==> config.mk <==
export PLATFORM = asap7
export DESIGN_NAME = cpu_sequencer_flat
export DESIGN_NICKNAME = d
export VERILOG_FILES = /design/src/rtl/cpu_pkg.sv /design/src/rtl/cpu_sequencer_if.sv /design/src/rtl/seq_lat_counter.sv /design/src/rtl/cpu_sequencer.sv /design/src/flat_wrapper.sv
export SDC_FILE = /design/constraint.sdc
export NUM_CORES = 1
export LEC_CHECK = 0
export ABC_AREA = 1
export ABC_CLOCK_PERIOD_IN_PS = 410
export BUFFER_PORTS_ARGS = -buffer_cell BUFx2_ASAP7_75t_R
export CAP_MARGIN = 0
export CORE_MARGIN = 1
export CORE_UTILIZATION = 40
export CORNER = TC
export CTS_CLUSTER_DIAMETER = 15
export DETAILED_ROUTE_END_ITERATION = 8
export PLACE_DENSITY = 0.66
export SLEW_MARGIN = 30
export SYNTH_ARGS = -nofsm -noshare
export SYNTH_HDL_FRONTEND = slang
export SYNTH_HIERARCHICAL = 1
export SYNTH_MINIMUM_KEEP_SIZE = 0
export SYNTH_SLANG_ARGS = --single-unit
==> constraint.sdc <==
# times in ps, capacitances in fF
create_clock -name clk -period 410 [get_ports clk]
set_clock_uncertainty 15 [all_clocks]
set_input_delay 41 -clock clk [delete_from_list [all_inputs] [get_ports clk]]
set_output_delay 41 -clock clk [all_outputs]
set_load 2 [all_outputs]
==> src/rtl/cpu_pkg.sv <==
// Shared definitions for the multicycle control sequencer.
//   seq_state_t      : sequencer state encoding (also exported on o_state)
//   ST_*             : the same encodings as plain 3-bit constants
//   ADDR_PC/ADDR_DATA: memory address mux select values
//   RD_LAT_MIN/MAX   : legal memory read latency range
//   lat_preload()    : latency counter preload value for a given latency
package cpu_pkg;

  localparam logic [2:0] ST_FETCH  = 3'd0;
  localparam logic [2:0] ST_FWAIT  = 3'd1;
  localparam logic [2:0] ST_DECODE = 3'd2;
  localparam logic [2:0] ST_EXEC   = 3'd3;
  localparam logic [2:0] ST_MEM    = 3'd4;
  localparam logic [2:0] ST_MWAIT  = 3'd5;

  typedef enum logic [2:0] {
    S_FETCH  = ST_FETCH,
    S_FWAIT  = ST_FWAIT,
    S_DECODE = ST_DECODE,
    S_EXEC   = ST_EXEC,
    S_MEM    = ST_MEM,
    S_MWAIT  = ST_MWAIT
  } seq_state_t;

  localparam logic ADDR_PC   = 1'b0;
  localparam logic ADDR_DATA = 1'b1;

  localparam int RD_LAT_MIN = 1;
  localparam int RD_LAT_MAX = 4;

  // The wait states last RD_LAT cycles, so the counter starts at RD_LAT-1.
  // Out-of-range latencies are clamped so the 2-bit counter never wraps.
  function automatic logic [1:0] lat_preload(input int lat);
    int c;
    c = lat;
    if (c < RD_LAT_MIN) c = RD_LAT_MIN;
    if (c > RD_LAT_MAX) c = RD_LAT_MAX;
    return 2'(c - 1);
  endfunction

endpackage

==> src/rtl/cpu_sequencer_if.sv <==
// Shared memory port between the sequencer and the memory.
//   o_mem_rd     : read strobe (sequencer -> memory)
//   o_mem_wr     : write strobe (sequencer -> memory)
//   o_addr_sel   : address mux select, ADDR_PC or ADDR_DATA
//   i_mem_rddata : read data (memory -> sequencer)
//
// Protocol: there is no ready/valid pair on this port. A strobe is a
// single-cycle pulse and is accepted unconditionally in the cycle it is
// high; o_mem_rd and o_mem_wr are never high together. Read data is valid
// exactly RD_LAT cycles after the cycle o_mem_rd was high, and the
// sequencer samples it only in that cycle.
interface cpu_sequencer_if;

  logic        o_mem_rd;
  logic        o_mem_wr;
  logic        o_addr_sel;
  logic [15:0] i_mem_rddata;

  modport master (
    output o_mem_rd,
    output o_mem_wr,
    output o_addr_sel,
    input  i_mem_rddata
  );

  modport slave (
    input  o_mem_rd,
    input  o_mem_wr,
    input  o_addr_sel,
    output i_mem_rddata
  );

endinterface

==> src/rtl/seq_lat_counter.sv <==
// Loadable 2-bit down-counter used to time memory read latency in both
// the instruction-fetch and the data-load wait states.
//   clk, rst_n : clock, asynchronous active-low reset
//   load       : load load_val (has priority over dec)
//   load_val   : preload value
//   dec        : decrement by one; ignored when already zero
//   zero       : count is zero
module seq_lat_counter (
  input  logic       clk,
  input  logic       rst_n,
  input  logic       load,
  input  logic [1:0] load_val,
  input  logic       dec,
  output logic       zero
);

  logic [1:0] count_q;

  always_ff @(posedge clk or negedge rst_n) begin
    if (!rst_n) begin
      count_q <= 2'd0;
    end else if (load) begin
      count_q <= load_val;
    end else if (dec && (count_q != 2'd0)) begin
      count_q <= count_q - 2'd1;
    end
  end

  assign zero = (count_q == 2'd0);

endmodule

==> src/rtl/cpu_sequencer.sv <==
// Multicycle control sequencer for the 16-bit core. Owns the instruction
// register, steps each instruction through FETCH/FWAIT/DECODE/EXEC and an
// optional MEM/MWAIT phase, drives the shared memory port and turns the
// decoder's combinational outputs into per-cycle enables.
//   clk, reset    : clock, asynchronous active-low reset
//   i_halt        : idle in FETCH while high (sampled only in FETCH)
//   i_is_load     : decoder, instruction reads data memory
//   i_is_store    : decoder, instruction writes data memory (wins over load)
//   i_reg_write   : decoder RegWrite
//   i_nz          : decoder, instruction updates NZ flags
//   i_cnt_load    : debug preload of the retire counter
//   i_cnt_value   : value loaded into the retire counter
//   mem           : shared memory port (master side)
//   o_ir          : instruction register
//   o_pc_en       : PC update enable (once per instruction, in EXEC)
//   o_reg_we      : register-file write enable
//   o_nz_we       : NZ flag write enable
//   o_retired     : one-cycle pulse when an instruction completes
//   o_instr_count : retired instruction count, wraps modulo 2^16
//   o_state       : current state encoding, for debug
module cpu_sequencer
  import cpu_pkg::*;
#(
  parameter int RD_LAT = 1
) (
  input  logic            clk,
  input  logic            reset,
  input  logic            i_halt,
  input  logic            i_is_load,
  input  logic            i_is_store,
  input  logic            i_reg_write,
  input  logic            i_nz,
  input  logic            i_cnt_load,
  input  logic [15:0]     i_cnt_value,
  cpu_sequencer_if.master mem,
  output logic [15:0]     o_ir,
  output logic            o_pc_en,
  output logic            o_reg_we,
  output logic            o_nz_we,
  output logic            o_retired,
  output logic [15:0]     o_instr_count,
  output logic [2:0]      o_state
);

  localparam logic [1:0] LAT_LOAD = lat_preload(RD_LAT);

  seq_state_t  state_q;
  seq_state_t  state_d;
  logic        store_q;   // EXEC decision, so MEM ignores later decoder changes
  logic [15:0] ir_q;
  logic [15:0] count_q;

  logic mem_rd;
  logic mem_wr;
  logic addr_sel;
  logic pc_en;
  logic reg_we;
  logic nz_we;
  logic retired;
  logic ir_load;
  logic lat_load;
  logic lat_dec;
  logic lat_zero;

  seq_lat_counter u_lat (
    .clk      (clk),
    .rst_n    (reset),
    .load     (lat_load),
    .load_val (LAT_LOAD),
    .dec      (lat_dec),
    .zero     (lat_zero)
  );

  always_comb begin
    state_d  = state_q;
    mem_rd   = 1'b0;
    mem_wr   = 1'b0;
    addr_sel = ADDR_PC;
    pc_en    = 1'b0;
    reg_we   = 1'b0;
    nz_we    = 1'b0;
    retired  = 1'b0;
    ir_load  = 1'b0;
    lat_load = 1'b0;
    lat_dec  = 1'b0;

    case (state_q)
      S_FETCH: begin
        if (!i_halt) begin
          mem_rd   = 1'b1;
          lat_load = 1'b1;
          state_d  = S_FWAIT;
        end
      end

      S_FWAIT: begin
        if (lat_zero) begin
          ir_load = 1'b1;
          state_d = S_DECODE;
        end else begin
          lat_dec = 1'b1;
        end
      end

      S_DECODE: begin
        state_d = S_EXEC;
      end

      S_EXEC: begin
        pc_en = 1'b1;
        if (i_is_store || i_is_load) begin
          state_d = S_MEM;
        end else begin
          reg_we  = i_reg_write;
          nz_we   = i_nz;
          retired = 1'b1;
          state_d = S_FETCH;
        end
      end

      S_MEM: begin
        addr_sel = ADDR_DATA;
        if (store_q) begin
          mem_wr  = 1'b1;
          retired = 1'b1;
          state_d = S_FETCH;
        end else begin
          mem_rd   = 1'b1;
          lat_load = 1'b1;
          state_d  = S_MWAIT;
        end
      end

      S_MWAIT: begin
        addr_sel = ADDR_DATA;
        if (lat_zero) begin
          reg_we  = 1'b1;
          nz_we   = i_nz;
          retired = 1'b1;
          state_d = S_FETCH;
        end else begin
          lat_dec = 1'b1;
        end
      end

      default: begin
        state_d = S_FETCH;
      end
    endcase
  end

  always_ff @(posedge clk or negedge reset) begin
    if (!reset) begin
      state_q <= S_FETCH;
      store_q <= 1'b0;
      ir_q    <= 16'h0000;
    end else begin
      state_q <= state_d;
      if (state_q == S_EXEC) begin
        store_q <= i_is_store;
      end
      if (ir_load) begin
        ir_q <= mem.i_mem_rddata;
      end
    end
  end

  // Debug preload wins over the retire increment in the same cycle.
  always_ff @(posedge clk or negedge reset) begin
    if (!reset) begin
      count_q <= 16'h0000;
    end else if (i_cnt_load) begin
      count_q <= i_cnt_value;
    end else if (retired) begin
      count_q <= count_q + 16'd1;
    end
  end

  assign mem.o_mem_rd   = mem_rd;
  assign mem.o_mem_wr   = mem_wr;
  assign mem.o_addr_sel = addr_sel;

  assign o_ir          = ir_q;
  assign o_pc_en       = pc_en;
  assign o_reg_we      = reg_we;
  assign o_nz_we       = nz_we;
  assign o_retired     = retired;
  assign o_instr_count = count_q;
  assign o_state       = state_q;

endmodule

==> src/flat_wrapper.sv <==
// flat-port wrapper written by rule: the top's interface ports become plain ports
module cpu_sequencer_flat import cpu_pkg::*;
#(
  parameter int RD_LAT = 1
)
  (clk, reset, i_halt, i_is_load, i_is_store, i_reg_write, i_nz, i_cnt_load, i_cnt_value, o_ir, o_pc_en, o_reg_we, o_nz_we, o_retired, o_instr_count, o_state, mem_o_mem_rd, mem_o_mem_wr, mem_o_addr_sel, mem_i_mem_rddata);
  cpu_sequencer_if mem_i ();
  input  logic clk;
  input  logic reset;
  input  logic i_halt;
  input  logic i_is_load;
  input  logic i_is_store;
  input  logic i_reg_write;
  input  logic i_nz;
  input  logic i_cnt_load;
  input  logic [15:0] i_cnt_value;
  output logic [15:0] o_ir;
  output logic o_pc_en;
  output logic o_reg_we;
  output logic o_nz_we;
  output logic o_retired;
  output logic [15:0] o_instr_count;
  output logic [2:0] o_state;
  output wire logic [$bits(mem_i.o_mem_rd)-1:0] mem_o_mem_rd;
  output wire logic [$bits(mem_i.o_mem_wr)-1:0] mem_o_mem_wr;
  output wire logic [$bits(mem_i.o_addr_sel)-1:0] mem_o_addr_sel;
  input wire logic [$bits(mem_i.i_mem_rddata)-1:0] mem_i_mem_rddata;
  assign mem_o_mem_rd = mem_i.o_mem_rd;
  assign mem_o_mem_wr = mem_i.o_mem_wr;
  assign mem_o_addr_sel = mem_i.o_addr_sel;
  assign mem_i.i_mem_rddata = mem_i_mem_rddata;
  cpu_sequencer #(.RD_LAT(RD_LAT)) u_core (.clk(clk), .reset(reset), .i_halt(i_halt), .i_is_load(i_is_load), .i_is_store(i_is_store), .i_reg_write(i_reg_write), .i_nz(i_nz), .i_cnt_load(i_cnt_load), .i_cnt_value(i_cnt_value), .mem(mem_i), .o_ir(o_ir), .o_pc_en(o_pc_en), .o_reg_we(o_reg_we), .o_nz_we(o_nz_we), .o_retired(o_retired), .o_instr_count(o_instr_count), .o_state(o_state));
endmodule
==> impl_metrics.py, run 1 <==
metrics = {
    "pwr": {
        "leakage_nw": 33.49,
        "ir_drop_uv": 3136,
        "power_density_mw_per_mm2": 11980,
        "finalPower_uw": 602.8,
    },
    "run_status": {
        "status": "finished, final reports clean",
    },
    "timing": {
        "finalSetupTns_ps": 0,
        "worst_slew_pin_slew_ps": 192.0,
        "slew_headroom_pct": 40.00,
        "rsz0062_at_grt": "no",
        "finalCritPeriodShare_pct": 88.61,
        "max_freq_mhz": 2752,
        "fin_crit_ps": 363.3,
        "final_max_slew_viol_count": 0,
        "setup_viol_count_final": 0,
        "finalHoldViolCount": 0,
        "hold_ws_ps": 3.515,
        "worst_slack_ps": 46.68,
    },
    "yosys": {
        "netlist_top_cells_area": "DFFASRHQNx1 (38%), NOR2x1 (11%), AO21x1 (7.1%)",
        "synth_top_area_share_pct": 37.62,
        "ys_ff_latch": 38,
        "yosysWarnings": 34,
        "ys_types": 31,
        "syn_inst": 290,
        "syn-cell-area_um2": 38.29,
        "synth_top_cell_by_area": "DFFASRHQNx1",
        "avgSynthCellArea_um2": 0.1320,
        "seq_area_frac_synth_pct": 37.62,
        "ys.flop_type": "DFFASRHQNx1",
        "async_flop_share_pct": 100.0,
    },
    "floorplan": {
        "fp.dieW_um": 11.78,
        "io_pins": 82,
        "dieArea_um2": 138.8,
        "core_um2": 91.85,
        "start_util_pct": 41.68,
        "dieHeight_um": 11.78,
        "num_rows": 35,
    },
    "place": {
        "place.gp.congestion": 0.5185,
        "hpwl_um": 563.6,
        "pre_cts_ws_ps": 75.77,
        "dp_cells": 468,
        "placed_cell_area_um2": 46.28,
        "io_buffers": 81,
    },
    "cells_and_area": {
        "design_area_um2": 50.32,
        "instances_no_fill": 523,
        "final_common_cell": "BUFx2",
        "fin_util_pct": 54.78,
        "finalNetCount": 492,
        "layout_common_cells": "BUFx2 (133), NOR2x1 (46), INVx1 (40)",
        "diodes": 0,
        "drive_gt1_share_pct": 40.84,
        "syn2layout_area_growth_pct": 31.42,
    },
    "cts": {
        "cts_buffer_depth": 2,
        "numCtsBuffers": 5,
        "ctsRootBufferMaster": "BUFx2",
        "cts_tree": "built",
        "cts-resized-gates": 0,
        "cts_max_level": 2,
        "clk_latency_ps": 55,
        "clock-sinks": 38,
        "clk_pin_slew_worst_paths_ps": 40,
    },
    "detailed_routing": {
        "dr_wl_m4_um": 62,
        "post_drt_wl_per_cell_um": 1.478,
        "wirelength_m2_um": 298,
        "first_pass_iters": 3,
        "wl_m3_um": 373,
        "routed_wl_um": 773,
        "route.vias.total": 2899,
        "drc": 0,
        "route.antenna.remaining_nets": 0,
        "drt_iter0_drc": 46,
        "via_per_inst": 5.543,
    },
    "worst_setup_path": {
        "critical_path_class": "flop to output pin",
        "end_kind": "output pin",
        "crit_required_ps": 354,
        "worstPathMaxFanout": 5,
        "crit_path_start_kind": "flop",
        "crit_arrival_ps": 307,
    },
    "global_route": {
        "grt_pass1_wl_um": 1255,
        "grt_max_degree": 39,
        "grt_pass1_vias": 2892,
        "track_usage_pct": 6.920,
        "overflow": 0,
    },
    "worst_hold_path": {
        "hold_path.class": "input pin to flop",
    },
    "flow_run": {
        "cap_violations": 0,
    },
}
==> cells by family (layout without fill, tap and decap cells) <==
group	count (synthesis)	after routing	synth area share (%)
XOR/XNOR	10	10	4.227
AO/OA/AOI/OAI	64	64	17.06
other	3	40	0.3427
flip-flops	38	38	37.62
AND/OR/NAND/NOR	118	118	30.65
buffers and inverters	57	183	10.09
==> Yosys cell counts, types with 2 or more instances <==
cell type / instances
OAI21x1: 15
INVx2: 4
AND2x2: 18
BUFx16f: 2
AOI21x1: 16
BUFx2: 6
NOR2x2: 2
TIEHIx1: 2
NAND2x1: 28
NAND3x1: 6
AO21x1: 31
AND3x1: 5
XOR2x2: 9
NOR2x1: 46
INVx1: 40
DFFASRHQNx1: 38
NAND2x2: 8
==> layer usage <==
metal  vias up  share of wire, %  global-route usage (%)
M1        1170                 -                       -
M4          48               8.0                   2.806
M5           0               5.0                   2.088
M7           -                 0                       0
M6           0                 0                       0
M2        1551                39                   14.88
M3         130                48                   14.05
==> layout make-up <==
type | count | area [um^2]
Tap cell | 70 | 2.041
Clock buffer | 5 | 0.3645
Multi-Input combinational cell | 192 | 19.89
Inverter | 46 | 2.202
Tie cell | 40 | 1.750
Fill cell | 552 | 41.54
Clock inverter | 3 | 0.2479
Timing Repair Buffer | 129 | 9.419
Sequential cell | 38 | 14.41
==> critical path: stages (launching register included) <==
cell,delay [ps]
DFFASRHQNx1,84
AND2x2,33
INVx1,13
NOR2x1,15
NAND2x1,20
OAI21x1,33
AND2x2,33
BUFx2,22
==> sequential cells by signal (all words and copies together), names as in the netlist <==
name	count
u_core/o_instr_count	16
u_core/o_ir	16
u_core/o_state	3
u_core/store_q	1
u_core/u_lat/count_q	2
==> power breakdown <==
group | leakage, nW | total [mW] | switching (mW) | internal [mW]
logic | 26.4 | 0.331 | 0.178 | 0.154
clock network | 0.622 | 0.0575 | 0.0416 | 0.0159
registers | 6.42 | 0.214 | 0.0496 | 0.164
==> final timing paths <==
| check | from | cells past startpoint | to | slack (ps) |
|---|---|---|---|---|
| min reg2reg | u_core/o_instr_count[2] | 1 | u_core/o_instr_count[2] | 44 |
| min in group asynchronous | reset | 2 | u_core/o_instr_count[3] | 5 |
| max in group asynchronous | reset | 2 | u_core/o_instr_count[9] | 323 |
| max | u_core/u_lat/count_q[0] | 7 | o_nz_we | 47 |
| min | mem_i_mem_rddata[13] | 3 | u_core/o_ir[13] | 4 |
| max reg2reg | u_core/u_lat/count_q[0] | 8 | u_core/o_instr_count[9] | 73 |
==> timing repair <==
item	CTS	global route
endpoints found under the hold margin	29	6
setup buffers	0	0
hold buffers	41	6
Note: power is estimated with default switching activity, not from simulation.
==> run 2, diff against run 1 <==
PLACE_DENSITY = not set   (was 0.66)
==> impl_metrics.py, run 2 (synthesis results as in run 1) <==
metrics = {
    "worst_setup_path": {
        "end_kind": "output pin",
        "crit_path_start_kind": "flop",
        "crit_required_ps": 354,
        "worstPathMaxFanout": 5,
        "critical_path_class": "flop to output pin",
        "cp_slowest_cell": "DFFASRHQNx1",
        "cp_cell_sequence": "AND2x2, INVx1, NOR2x1, NAND2x1, OAI21x1, AND2x2, BUFx2",
        "crit_arrival_ps": 307,
        "cp_slowest_stage_delay_ps": 83,
        "path_common_cell": "AND2x2",
    },
    "cells_and_area": {
        "syn2layout_area_growth_pct": 31.61,
        "layout_common_cells": "BUFx2 (134), NOR2x1 (46), INVx1 (40)",
        "diodes": 0,
        "finalNetCount": 493,
        "final_common_cell": "BUFx2",
        "drive_gt1_share_pct": 40.97,
        "fillers": 548,
    },
    "timing": {
        "rsz0062_at_grt": "no",
        "finalSetupTns_ps": 0,
        "finalHoldViolCount": 0,
        "setup_viol_count_final": 0,
        "final_max_slew_viol_count": 0,
        "finalCritPeriodShare_pct": 88.57,
        "slew_headroom_pct": 44.65,
        "worst_slew_pin_slew_ps": 177.1,
        "fin_crit_ps": 363.1,
        "max_freq_mhz": 2754,
    },
    "detailed_routing": {
        "dr_wl_m4_um": 68,
        "wl_m3_um": 356,
        "post_drt_wl_per_cell_um": 1.475,
        "via_per_inst": 5.452,
        "drt_iter0_drc": 79,
        "route.vias.total": 2857,
        "routed_wl_um": 773,
        "route.antenna.remaining_nets": 0,
        "drc": 0,
        "first_pass_iters": 2,
        "wirelength_m2_um": 307,
    },
    "place": {
        "io_buffers": 81,
        "place.gp.congestion": 0.5255,
        "hpwl_um": 579.8,
    },
    "floorplan": {
        "io_pins": 82,
        "core_um2": 91.85,
        "dieHeight_um": 11.78,
        "start_util_pct": 41.68,
        "fp.dieW_um": 11.78,
        "num_rows": 35,
        "dieArea_um2": 138.8,
    },
    "pwr": {
        "ir_drop_uv": 3119,
        "finalPower_uw": 603.1,
        "power_density_mw_per_mm2": 11970,
        "leakage_nw": 33.56,
    },
    "cts": {
        "cts_buffer_depth": 2,
        "clk_latency_ps": 55,
        "cts-resized-gates": 0,
        "clk_pin_slew_worst_paths_ps": 40,
        "cts_tree": "built",
        "clock-sinks": 38,
        "ctsRootBufferMaster": "BUFx2",
        "cts_max_level": 2,
        "numCtsBuffers": 5,
    },
    "global_route": {
        "overflow": 0,
        "track_usage_pct": 7.121,
        "grt_max_degree": 39,
        "grt_pass1_wl_um": 1272,
        "grt_pass1_vias": 2926,
    },
    "run_status": {
        "status": "finished, final reports clean",
    },
    "worst_hold_path": {
        "hold_path.class": "input pin to flop",
    },
    "flow_run": {
        "cap_violations": 0,
    },
}
## run 2: changes by cell type in the layout (fill, tap and decap cells not counted), sizes merged
| cell | previous run | this run |
|---|---|---|
| BUF | 134 | 135 |
## run 2: stage by stage
stage / area (um^2) / worst slack (ps) / utilization [%] / std cells / hold WS (ps)
3_5_place_dp: 46.28 / 74.75 / 50.38 / 468 / 47.04
4_1_cts: 50.02 / 42.93 / 54.46 / 519 / 0.4102
5_1_grt: 50.39 / 30.13 / 54.86 / 524 / 2.661
3_3_place_gp: 46.28 / 79.19 / 50.38 / 468 / 47.03
2_1_floorplan: 39.91 / 114.8 / - / 327 / 4.837
6_report: 50.39 / 46.88 / 54.86 / 524 / 5.355
## run 2: metal layers
metal	share of wire [%]	GRT usage [%]	vias up
M1	-	-	1172
M2	40	15.29	1511
M3	46	14.00	126
M4	8.8	3.274	48
M5	5.2	2.390	0
M6	0	0	0
M7	0	0	-
## run 2: path summary, 6_finish.rpt
check | from | endpoint | slack, ps | depth (start not counted)
min in group asynchronous | reset | u_core/o_instr_count[4] | 12 | 2
worst min-delay path | i_cnt_value[14] | u_core/o_instr_count[14] | 5 | 4
worst min register to register | u_core/o_instr_count[2] | u_core/o_instr_count[2] | 44 | 1
worst max register to register | u_core/u_lat/count_q[0] | u_core/o_instr_count[9] | 73 | 8
worst max-delay path | u_core/u_lat/count_q[0] | o_nz_we | 47 | 7
max in group asynchronous | reset | u_core/o_ir[2] | 328 | 2
## run 2: final cells by class
| class | count | area (um^2) | share of cell area (%) |
|---|---|---|---|
| clock inverter | 3 | 0.2479 | 0.4919 |
| sequential | 38 | 14.41 | 28.59 |
| timing repair buffer | 130 | 9.492 | 18.84 |
| tap | 70 | 2.041 | 4.051 |
| tie | 40 | 1.750 | 3.472 |
| clock buffer | 5 | 0.3645 | 0.7234 |
| multi-input combinational | 192 | 19.89 | 39.47 |
| inverter | 46 | 2.202 | 4.369 |
## run 2: what timing repair did
action | 4_1_cts | 5_1_grt
setup buffers | 0 | 0
hold endpoints to repair | 30 | 5
setup endpoints to repair | 0 | 0
hold buffers | 43 | 5
## run 2: power breakdown
| part | switching, mW | internal (mW) |
|---|---|---|
| registers | 0.0493 | 0.164 |
| logic | 0.179 | 0.154 |
| clock network | 0.0411 | 0.0161 |
| total | 0.269 | 0.334 |
## run 2: worst max-delay path: cells and delay by family (launching register included)
| family | cells | cell delay (ps) |
|---|---|---|
| compound gates | 1 | 33 |
| buf+inv | 2 | 35 |
| flops | 1 | 83 |
| simple gates | 4 | 101 |
